## src/rtl/uart_tx_fifo_reader.sv

```systemverilog
// uart_tx_fifo_reader
//   Reads bytes from a synchronous FIFO (registered read data, one-cycle read
//   latency, per-entry last flag) and serializes each one onto a UART line:
//   start bit, DATA_WIDTH data bits LSB first, optional parity bit, one stop bit.
//
// state  | meaning
// -------+---------------------------------------------------------------
// IDLE   | line high; issue a FIFO read as soon as the FIFO is non-empty
// LATCH  | FIFO read data valid; capture byte, last flag and parity bit
// START  | start bit (tx=0)
// DATA   | data bits, LSB first
// PARITY | parity bit (only when PARITY != 0)
// STOP   | stop bit (tx=1); done pulses issued on the exiting edge
//
// Ports
//   clk            system clock, rising edge
//   rst            asynchronous active-high reset
//   fifo_empty     FIFO empty flag
//   fifo_dout      FIFO read data, valid the cycle after an accepted read
//   fifo_dout_last FIFO last flag, qualified like fifo_dout
//   fifo_rd_en     FIFO read strobe (combinational)
//   tx             UART serial line, idle high, registered
//   busy           high while a byte is fetched or on the line
//   byte_done      one-cycle pulse after every stop bit
//   frame_done     one-cycle pulse after the stop bit of a last-flagged byte

module uart_tx_fifo_reader #(
    parameter int DATA_WIDTH   = 8,
    parameter int CLKS_PER_BIT = 16,
    parameter int PARITY       = 0
) (
    input  logic                  clk,
    input  logic                  rst,
    input  logic                  fifo_empty,
    input  logic [DATA_WIDTH-1:0] fifo_dout,
    input  logic                  fifo_dout_last,
    output logic                  fifo_rd_en,
    output logic                  tx,
    output logic                  busy,
    output logic                  byte_done,
    output logic                  frame_done
);

    localparam int BAUD_W = (CLKS_PER_BIT > 1) ? $clog2(CLKS_PER_BIT) : 1;
    localparam int BIT_W  = $clog2(DATA_WIDTH) + 1;

    localparam logic [BAUD_W-1:0] BAUD_LAST = BAUD_W'(CLKS_PER_BIT - 1);
    localparam logic [BIT_W-1:0]  BIT_LAST  = BIT_W'(DATA_WIDTH - 1);

    typedef enum logic [2:0] {
        S_IDLE,
        S_LATCH,
        S_START,
        S_DATA,
        S_PARITY,
        S_STOP
    } state_t;

    state_t                state_q, state_d;
    logic [BAUD_W-1:0]     baud_q, baud_d;
    logic [BIT_W-1:0]      bit_q, bit_d;
    logic [DATA_WIDTH-1:0] shift_q, shift_d;
    logic                  last_q, last_d;
    logic                  par_q, par_d;
    logic                  tx_q, tx_d;
    logic                  byte_done_q, byte_done_d;
    logic                  frame_done_q, frame_done_d;

    logic baud_end;
    assign baud_end = (baud_q == BAUD_LAST);

    // State register
    always_ff @(posedge clk or posedge rst) begin
        if (rst) begin
            state_q      <= S_IDLE;
            baud_q       <= '0;
            bit_q        <= '0;
            shift_q      <= '0;
            last_q       <= 1'b0;
            par_q        <= 1'b0;
            tx_q         <= 1'b1;
            byte_done_q  <= 1'b0;
            frame_done_q <= 1'b0;
        end else begin
            state_q      <= state_d;
            baud_q       <= baud_d;
            bit_q        <= bit_d;
            shift_q      <= shift_d;
            last_q       <= last_d;
            par_q        <= par_d;
            tx_q         <= tx_d;
            byte_done_q  <= byte_done_d;
            frame_done_q <= frame_done_d;
        end
    end

    // Next-state logic; tx is computed here so it changes on the same edge
    // as the state transition that starts the corresponding bit.
    always_comb begin
        state_d      = state_q;
        baud_d       = baud_q;
        bit_d        = bit_q;
        shift_d      = shift_q;
        last_d       = last_q;
        par_d        = par_q;
        tx_d         = tx_q;
        byte_done_d  = 1'b0;
        frame_done_d = 1'b0;

        case (state_q)
            S_IDLE: begin
                tx_d = 1'b1;
                if (!fifo_empty) begin
                    state_d = S_LATCH;
                end
            end

            S_LATCH: begin
                shift_d = fifo_dout;
                last_d  = fifo_dout_last;
                // Odd parity is the inverse of the even (XOR) bit.
                par_d   = (^fifo_dout) ^ (PARITY == 2);
                tx_d    = 1'b0;
                baud_d  = '0;
                state_d = S_START;
            end

            S_START: begin
                if (baud_end) begin
                    baud_d  = '0;
                    tx_d    = shift_q[0];
                    bit_d   = '0;
                    state_d = S_DATA;
                end else begin
                    baud_d = baud_q + 1'b1;
                end
            end

            S_DATA: begin
                if (baud_end) begin
                    baud_d  = '0;
                    shift_d = shift_q >> 1;
                    bit_d   = bit_q + 1'b1;
                    if (bit_q == BIT_LAST) begin
                        if (PARITY != 0) begin
                            tx_d    = par_q;
                            state_d = S_PARITY;
                        end else begin
                            tx_d    = 1'b1;
                            state_d = S_STOP;
                        end
                    end else begin
                        tx_d = shift_d[0];
                    end
                end else begin
                    baud_d = baud_q + 1'b1;
                end
            end

            S_PARITY: begin
                if (baud_end) begin
                    baud_d  = '0;
                    tx_d    = 1'b1;
                    state_d = S_STOP;
                end else begin
                    baud_d = baud_q + 1'b1;
                end
            end

            S_STOP: begin
                tx_d = 1'b1;
                if (baud_end) begin
                    baud_d       = '0;
                    byte_done_d  = 1'b1;
                    frame_done_d = last_q;
                    state_d      = S_IDLE;
                end else begin
                    baud_d = baud_q + 1'b1;
                end
            end

            default: begin
                tx_d    = 1'b1;
                state_d = S_IDLE;
            end
        endcase
    end

    // Outputs
    always_comb begin
        fifo_rd_en = (state_q == S_IDLE) && !fifo_empty && !rst;
        busy       = (state_q != S_IDLE);
    end

    assign tx         = tx_q;
    assign byte_done  = byte_done_q;
    assign frame_done = frame_done_q;

endmodule
```

## config.mk

```make
export PLATFORM = ihp-sg13g2
export DESIGN_NAME = uart_tx_fifo_reader
export DESIGN_NICKNAME = d
export VERILOG_FILES = /design/src/rtl/uart_tx_fifo_reader.sv
export SDC_FILE = /design/constraint.sdc
export NUM_CORES = 1
export LEC_CHECK = 0
export ABC_AREA = 0
export BUFFER_PORTS_ARGS = -buffer_cell sg13g2_buf_1
export CORE_MARGIN = 20
export CORE_UTILIZATION = 50
export DETAILED_ROUTE_END_ITERATION = 7
export PLACE_DENSITY = 0.73
export RECOVER_POWER = 50
export SKIP_CTS_REPAIR_TIMING = 1
export SLEW_MARGIN = 20
export SYNTH_ARGS = -nofsm -noshare
export SYNTH_HDL_FRONTEND = slang
export SYNTH_SLANG_ARGS = --single-unit
```

## constraint.sdc

```tcl
create_clock -name clk -period 1.4 [get_ports clk]
set_clock_uncertainty 0.05 [all_clocks]
set_input_delay 0.07 -clock clk [delete_from_list [all_inputs] [get_ports clk]]
set_output_delay 0.07 -clock clk [all_outputs]
set_load 0.02 [all_outputs]
```

==> run metrics, run 1 <==
status=complete, no violations; Synth Flop Type=dfrbpq_1; H-tree depth=2; flops & latches, synth=23; DR iter-0 viols=84; RSZ-0062 raised after global routing=false; post-placement setup slack=between 0.1 and 0.15 ns; Mapped Area=~2300 µm²; Post-DRT Antenna Nets=0; worst slew pin tran=0.2576 ns; clock sink count=23; gpl congestion=~0.51; CP Max Fanout=8; critical path capture point type=flip-flop; DRC viols=0; CTS tree=done; DR vias/cell=6.215; Max-slew headroom=between 80 and 90%; final setup fails=0; Total GRT Usage=4.745%; largest net degree at the start of global routing=9; initial antenna violation count=0; DIE AREA=between 10,000 and 15,000 µm²; CP Class=flip-flop to flip-flop; max-fanout violation count=0; Yosys cell types=26; Hold Vio Cnt, Final=0; I/O pins=17; Num CTS Buffers=5; Tcrit/Tclk final=about 90%; via count=around 1,000; Max VDD drop=0.004152 V; Fmax achieved=~800 MHz; Hold Path Class=primary input to flip-flop; FILL cells=234; row count=17; Power Density=between 400 and 500 nW/µm²; DRT Pass-1 Iters=4; ANT cells=0; Metal2 WL=1.819 mm; Yosys Warn Count=1; Arrival @ worst endpoint=between 1 and 1.5 ns; final wirelength=roughly 3.6 mm; max-slew violation count=0; Worst Path Required=1.44 ns; total of max-cap violations=0; Tap Cells=0; setup TNS=0 ns; Die Width=approximately 110 µm; area of the core=4318 µm²; Final nets=171; net count after synthesis=approximately 140; reg-to-reg setup timing slack=~0.15 ns; grt total ovfl=0; vias in the first global route=~1k; Bufs on Longest Clock Path=2; Syn Area/Cell=18.12 µm²; Setup WS post-layout=around 0.15 ns; share of cells above drive strength 1=about 8.9%; sequential area share after synthesis=48.98%; critical path startpoint category=flip-flop; CTS clk-pin slew, worst paths=~0.06 ns; Die H=107.8 µm; Metal3 wire length=~1.7 mm; global-route wire length before repair=just under 6 mm; clock latency on the worst-skew pair=0.19 ns; port buffer count=16; area grow syn2layout=7.413%; most frequent cells in the layout=buf_1 (30), dfrbpq_1 (23), nor2_1 (12), nand2_1 (10), mux2_1 (10); Post-Syn Instances=127; Metal4 wire len=around 51 µm; most common cell after layout, fill and taps aside=buf_1; HPWL after DPL=roughly 2.8 mm; P_leak=about 130 nW; Final Critical Period=roughly 1.3 ns; clock root buffer=buf_2; Initial Utilization=between 50% and 60%; WL per Instance=22.54 µm
[sequential cells by signal, indices dropped and copies added (netlist names)]
signal and count:
byte_done 1, frame_done 1, shift_q 8, bit_q 4, tx 1, last_q 1
baud_q 4, state_q 3
[kinds of logic after synthesis]
family                 after synthesis  share of synthesized area [%]
and+or+nand+nor                     54                          21.22
DFF                                 23                          48.98
AOI/OAI and AO/OA                   19                          8.514
muxes                               17                          13.96
buffers and inverters               14                          7.335
[path summary, 6_finish.rpt]
path                              start         end  cells past startpoint
hold / removal             fifo_dout[6]  shift_q[6]                      3
min in group asynchronous           rst   baud_q[0]                      2
max in group asynchronous           rst  shift_q[0]                      3
setup / recovery              baud_q[1]  shift_q[2]                      4
setup reg to reg              baud_q[1]  shift_q[2]                      4
hold reg to reg                  last_q  frame_done                      1
[Yosys cell counts (2+ instances only)]
cell type | instances | area share [%]
dfrbpq_1 | 23 | 49
nor2_1 | 12 | 3.8
mux2_1 | 10 | 7.9
nand2_1 | 10 | 3.2
a21oi_1 | 8 | 3.2
nand3_1 | 8 | 3.2
inv_1 | 7 | 1.7
mux2_2 | 7 | 6.1
nor3_1 | 6 | 2.4
o21ai_1 | 5 | 2.0
buf_8 | 4 | 4.1
nand2b_1 | 3 | 1.2
nand3b_1 | 3 | 1.7
or2_1 | 3 | 1.2
a221oi_1 | 2 | 1.3
a22oi_1 | 2 | 0.94
and4_1 | 2 | 1.3
buf_4 | 2 | 1.3
nand4_1 | 2 | 0.95
nor2b_1 | 2 | 0.79
[final cells by class]
type	count	area [µm²]	area share (%)
clock buffer	5	45.36	1.836
multi-input combinational	90	1005	40.68
timing repair buffer	32	250.4	10.13
inverter	7	38.10	1.542
clock inverter	1	5.443	0.2203
sequential	23	1127	45.59
[layer usage]
metal / global-route usage, % / vias to the layer above / part of all wire (%)
Metal5: 0 / - / 0
Metal4: 0 / 0 / 1.4
Metal3: 8.063 / 12 / 47
Metal2: 11.29 / 444 / 51
Metal1: - / 526 / -
[power breakdown]
part           total (mW)  internal (mW)  switching [mW]
logic              0.0384         0.0211          0.0173
clock network       0.201         0.0735           0.127
registers           0.877          0.873         0.00415
total                1.12          0.967           0.149
[per-stage QoR]
stage               area (µm²)  utilization (%)  hold slack (ns)  power, mW  cells
floorplan                 2301                -           0.1156     0.9113    127
global placement          2388            55.29           0.2046     0.9255    150
detailed placement        2388            55.29           0.2027     0.9273    150
CTS                       2439            56.47        -0.003308      1.122    156
global route              2471            57.23          0.03429      1.157    158
finish                    2471            57.23          0.03342      1.117    158
[worst max-delay path, cell delays in order, from the launching register on]
cell,delay (ns)
dfrbpq_1,0.26
nand4_1,0.27
a21oi_2,0.15
buf_1,0.20
mux2_1,0.21
No activity file was read; power rests on OpenSTA's default activity.
==> inputs of run 2 (changes only) <==
--- a/config.mk
+++ b/config.mk
@@ -8,9 +8,9 @@
 export ABC_AREA = 0
 export BUFFER_PORTS_ARGS = -buffer_cell sg13g2_buf_1
 export CORE_MARGIN = 20
-export CORE_UTILIZATION = 50
+export CORE_UTILIZATION = 39
 export DETAILED_ROUTE_END_ITERATION = 7
-export PLACE_DENSITY = 0.73
+export PLACE_DENSITY = 0.59
 export RECOVER_POWER = 50
 export SKIP_CTS_REPAIR_TIMING = 1
 export SLEW_MARGIN = 20
==> run metrics, run 2 (synthesized netlist as in run 1, its figures left out) <==
Setup WS post-layout=0.1531 ns (was 0.1497 ns); clock latency on the worst-skew pair=0.19 ns (about the same); total of max-cap violations=0 (unchanged); HPWL after DPL=2.806 mm (was 2.807 mm); biggest regs=shift_q: 8 flops, baud_q: 4 flops, bit_q: 4 flops (unchanged); P_leak=199.6 nW (was 127.7 nW); setup TNS=0 ns (unchanged); FILL cells=329 (was 234); total power=1.189 mW (was 1.117 mW); DRT Pass-1 Iters=4 (unchanged); Initial Utilization=41.97% (was 53.28%); Reg with most FFs=shift_q (unchanged); CTS tree=done (unchanged); clock sink count=23 (unchanged); DR vias/cell=6.097 (was 6.215); I/O pins=17 (unchanged); Final Critical Period=1.247 ns (was 1.250 ns); post-placement setup slack=0.1790 ns (was 0.1474 ns); largest net degree at the start of global routing=9 (unchanged); Num CTS Buffers=5 (unchanged); DR iter-0 viols=35 (was 84); most common cell after layout, fill and taps aside=buf_1 (unchanged); port buffer count=16 (unchanged); final wirelength=3.592 mm (was 3.561 mm); worst slew pin tran=0.2411 ns (was 0.2576 ns); status=complete, no violations (unchanged); Worst Path Required=1.28 ns (was 1.44 ns); clock root buffer=buf_4 (was buf_2); vias in the first global route=961 (was 1,025); row count=19 (was 17); Tap Cells=0 (unchanged); DRC viols=0 (unchanged); Arrival @ worst endpoint=1.13 ns (was 1.29 ns); grt total ovfl=0 (unchanged); gpl congestion=0.4997 (was 0.5121); initial antenna violation count=0 (unchanged); Largest register FFs=8 (unchanged); global-route wire length before repair=5.896 mm (was 5.961 mm); Final nets=168 (was 171); share of cells above drive strength 1=9.677% (was 8.861%); H-tree depth=2 (unchanged); Hold Vio Cnt, Final=0 (unchanged); critical path capture point type=output pin (was flip-flop); critical path startpoint category=flip-flop (unchanged); area grow syn2layout=6.940% (was 7.413%); Bufs on Longest Clock Path=2 (unchanged); area of the core=5481 µm² (was 4318 µm²); Die Width=116.8 µm (was 107.8 µm); Post-DRT Antenna Nets=0 (unchanged); Hold Path Class=primary input to flip-flop (unchanged); via count=945 (was 982); most frequent cells in the layout=buf_1 (28), dfrbpq_1 (23), nor2_1 (12), nand2_1 (10), mux2_1 (10) (was buf_1 (30), dfrbpq_1 (23), nor2_1 (12), nand2_1 (10), mux2_1 (10)); CTS clk-pin slew, worst paths=0.05 ns (was 0.06 ns); Die H=116.8 µm (was 107.8 µm); final setup fails=0 (unchanged); WL per Instance=23.17 µm (was 22.54 µm); Total GRT Usage=3.900% (was 4.745%); Tcrit/Tclk final=89.06% (was 89.31%); Fmax achieved=802.0 MHz (was 799.8 MHz); Power Density=483.4 nW/µm² (was 451.8 nW/µm²); final core occ=44.89% (was 57.23%); CP Class=flip-flop to output pin (was flip-flop to flip-flop); Max-slew headroom=90.38% (was 89.73%); DIE AREA=13,640 µm² (was 11,630 µm²); max-slew violation count=0 (unchanged); Max VDD drop=0.001869 V (was 0.004152 V); max-fanout violation count=0 (unchanged); CP Max Fanout=7 (was 8); RSZ-0062 raised after global routing=false (unchanged); ANT cells=0 (unchanged)
-- run 2: changes by cell type in the layout (fill, tap and decap cells not counted), sizes merged --
cell | previous run | this run
dlygate4sd3 | 2 | 0
buf | 35 | 34
-- run 2: per-layer routing --
layer   vias up  routed length [µm]  GRT usage, %
Metal3        6                1713         6.442
Metal5        -                   0             0
Metal2      421                1868         9.535
Metal4        0                  10             0
Metal1      518                   -             -
-- run 2: layout make-up --
class,count,area [µm²],share of cell area [%]
clock buffers,5,72.58,2.950
clock inverters,1,5.443,0.2212
inverters,7,38.10,1.549
multi-input cells,90,1005,40.86
flip-flops and latches,23,1127,45.80
repair buffers,29,212.3,8.628
-- run 2: power by group --
group	switching, mW	internal [mW]	total [mW]
registers	0.00357	0.877	0.881
clock network	0.140	0.134	0.274
logic	0.0166	0.0181	0.0348
-- run 2: per-stage QoR --
| step | instance area, µm² | hold WS (ns) | std cells |
|---|---|---|---|
| 2_1_floorplan | 2301 | 0.1156 | 127 |
| 3_3_place_gp | 2382 | 0.2136 | 149 |
| 3_5_place_dp | 2382 | 0.2143 | 149 |
| 4_1_cts | 2460 | 0.01512 | 155 |
| 5_1_grt | 2460 | 0.01317 | 155 |
| 6_report | 2460 | 0.01735 | 155 |
-- run 2: final timing paths --
check	depth (start not counted)	slack, ns	start	to
worst max register to register	5	0.17	baud_q[1]	shift_q[4]
worst max-delay path	6	0.15	state_q[0]	fifo_rd_en
max in group asynchronous	3	0.84	rst	baud_q[0]
min in group asynchronous	2	0.15	rst	last_q
worst min-delay path	2	0.02	fifo_dout_last	last_q
worst min register to register	1	0.23	last_q	frame_done
-- run 2: critical path, cell delays in order (launching register included) --
cell	delay [ns]
dfrbpq_1	0.22
buf_1	0.12
inv_1	0.14
buf_1	0.15
nand2_1	0.08
nor3_1	0.09
buf_1	0.14
==> inputs of run 3 (changes only) <==
--- a/config.mk
+++ b/config.mk
@@ -8,9 +8,9 @@
 export ABC_AREA = 0
 export BUFFER_PORTS_ARGS = -buffer_cell sg13g2_buf_1
 export CORE_MARGIN = 20
-export CORE_UTILIZATION = 39
+export CORE_UTILIZATION = 57
 export DETAILED_ROUTE_END_ITERATION = 7
-export PLACE_DENSITY = 0.59
+export PLACE_DENSITY = 0.81
 export RECOVER_POWER = 50
 export SKIP_CTS_REPAIR_TIMING = 1
 export SLEW_MARGIN = 20
==> run metrics, run 3 (synthesized netlist as in run 1, its figures left out) <==
Num CTS Buffers=5 (unchanged); hold path cells=2 (unchanged); r2r worst-path depth=5 (unchanged); ANT cells=0 (unchanged); CP Class=flip-flop to flip-flop (was flip-flop to output pin); max-fanout violation count=0 (unchanged); Fmax achieved=782.5 MHz (was 802.0 MHz); I/O pins=17 (unchanged); most common cell after layout, fill and taps aside=buf_1 (unchanged); global-route wire length before repair=6.163 mm (was 5.896 mm); share of cells above drive strength 1=10.26% (was 9.677%); setup TNS=0 ns (unchanged); Final nets=169 (was 168); Tcrit/Tclk final=91.28% (was 89.06%); WL per Instance=23.91 µm (was 23.17 µm); total of max-cap violations=0 (unchanged); Tap Cells=0 (unchanged); Initial Utilization=60.04% (was 41.97%); critical path capture point type=flip-flop (was output pin); most frequent cells in the layout=buf_1 (27), dfrbpq_1 (23), nor2_1 (12), nand2_1 (10), mux2_1 (10) (was buf_1 (28), dfrbpq_1 (23), nor2_1 (12), nand2_1 (10), mux2_1 (10)); CP Max Fanout=8 (was 7); CTS clk-pin slew, worst paths=0.07 ns (was 0.05 ns); Metal4 wire len=157 µm (was 10 µm); area of the core=3832 µm² (was 5481 µm²); Max-slew headroom=84.91% (was 90.38%); status=complete, no violations (unchanged); critical path startpoint category=flip-flop (unchanged); post-placement setup slack=0.1683 ns (was 0.1790 ns); Die H=103.5 µm (was 116.8 µm); Post-DRT Antenna Nets=0 (unchanged); biggest regs=shift_q: 8 flops, baud_q: 4 flops, bit_q: 4 flops (unchanged); largest net degree at the start of global routing=9 (unchanged); RSZ-0062 raised after global routing=false (unchanged); Final Critical Period=1.278 ns (was 1.247 ns); FILL cells=197 (was 329); Hold Path Class=primary input to flip-flop (unchanged); grt total ovfl=0 (unchanged); r2r startpoint=baud_q[1] (unchanged); Reg with most FFs=shift_q (unchanged); clock root buffer=buf_2 (was buf_4); Worst Path Required=1.43 ns (was 1.28 ns); min-delay src=fifo_dout_last (unchanged); Setup WS post-layout=0.1221 ns (was 0.1531 ns); DR vias/cell=6.397 (was 6.097); Hold Vio Cnt, Final=0 (unchanged); clock latency on the worst-skew pair=0.19 ns (about the same); Power Density=456.2 nW/µm² (was 483.4 nW/µm²); worst slew pin tran=0.3783 ns (was 0.2411 ns); final setup fails=0 (unchanged); row count=16 (was 19); DRC viols=0 (unchanged); DRT Pass-1 Iters=4 (unchanged); FF-to-FF End=shift_q[4] (unchanged); HPWL after DPL=2.986 mm (was 2.806 mm); max-slew violation count=0 (unchanged); Hold Path Sink=last_q (unchanged); Largest register FFs=8 (unchanged); DIE AREA=10,720 µm² (was 13,640 µm²); via count=998 (was 945); clock sink count=23 (unchanged); CTS tree=done (unchanged); Metal2 WL=1.979 mm (was 1.868 mm); area grow syn2layout=6.546% (was 6.940%); Max VDD drop=0.002868 V (was 0.001869 V); vias in the first global route=987 (was 961); gpl congestion=0.5147 (was 0.4997); reg-to-reg setup timing slack=0.12 ns (was 0.17 ns); final wirelength=3.730 mm (was 3.592 mm); Die Width=103.5 µm (was 116.8 µm); Total GRT Usage=5.185% (was 3.900%); initial antenna violation count=0 (unchanged); Arrival @ worst endpoint=1.31 ns (was 1.13 ns); Metal3 wire length=1.594 mm (was 1.713 mm); port buffer count=16 (unchanged); DR iter-0 viols=97 (was 35); Bufs on Longest Clock Path=2 (unchanged); H-tree depth=2 (unchanged); P_leak=97.65 nW (was 199.6 nW)
[run 3: report_power, final]
| part | total, mW | switching, mW | internal, mW |
|---|---|---|---|
| combinational | 0.0368 | 0.0172 | 0.0196 |
| sequential | 0.876 | 0.00426 | 0.872 |
| clock | 0.205 | 0.131 | 0.0737 |
| total | 1.12 | 0.153 | 0.965 |
[run 3: final cells by class]
type                       instances  area [µm²]  share of cell area [%]
clock buffer                       5       45.36                   1.850
clock inverter                     1       5.443                  0.2221
inverter                           7       38.10                   1.554
multi-input combinational         90        1005                   41.01
sequential                        23        1127                   45.97
timing repair buffer              30       230.4                   9.400
[run 3: how the worst max path moves through the flow]
stage / slack, ns / from / depth (start not counted) / end
floorplan: 0.37 / baud_q[0] / 6 / bit_q[1]
global placement: 0.23 / baud_q[1] / 5 / shift_q[4]
detailed placement: 0.17 / baud_q[1] / 5 / shift_q[4]
CTS: 0.09 / state_q[2] / 6 / fifo_rd_en
global route: 0.02 / state_q[2] / 6 / fifo_rd_en
finish: 0.12 / baud_q[1] / 5 / shift_q[4]
[run 3: metrics by stage]
| stage | total power [mW] | instances | util, % | hold slack (ns) | cell area, µm² |
|---|---|---|---|---|---|
| 4_1_cts | 1.120 | 155 | 63.45 | 0.003753 | 2431 |
| 2_1_floorplan | 0.9113 | 127 | - | 0.1156 | 2301 |
| 3_5_place_dp | 0.9272 | 149 | 62.12 | 0.2147 | 2380 |
| 6_report | 1.118 | 156 | 63.97 | 0.02387 | 2451 |
| 3_3_place_gp | 0.9252 | 149 | 62.12 | 0.2139 | 2380 |
| 5_1_grt | 1.149 | 156 | 63.97 | 0.01075 | 2451 |
[run 3: worst max-delay path, cell delays in order, from the launching register on]
cell,delay (ns)
dfrbpq_1,0.26
nand4_1,0.13
buf_1,0.17
a21oi_2,0.13
buf_1,0.21
mux2_1,0.22
[run 3: metal layers]
metal | vias to the layer above | share of wire [%] | GRT usage (%)
Metal4 | 0 | 4.2 | 0
Metal2 | 445 | 53 | 13.97
Metal5 | - | 0 | 0
Metal3 | 32 | 43 | 7.635
Metal1 | 521 | - | -
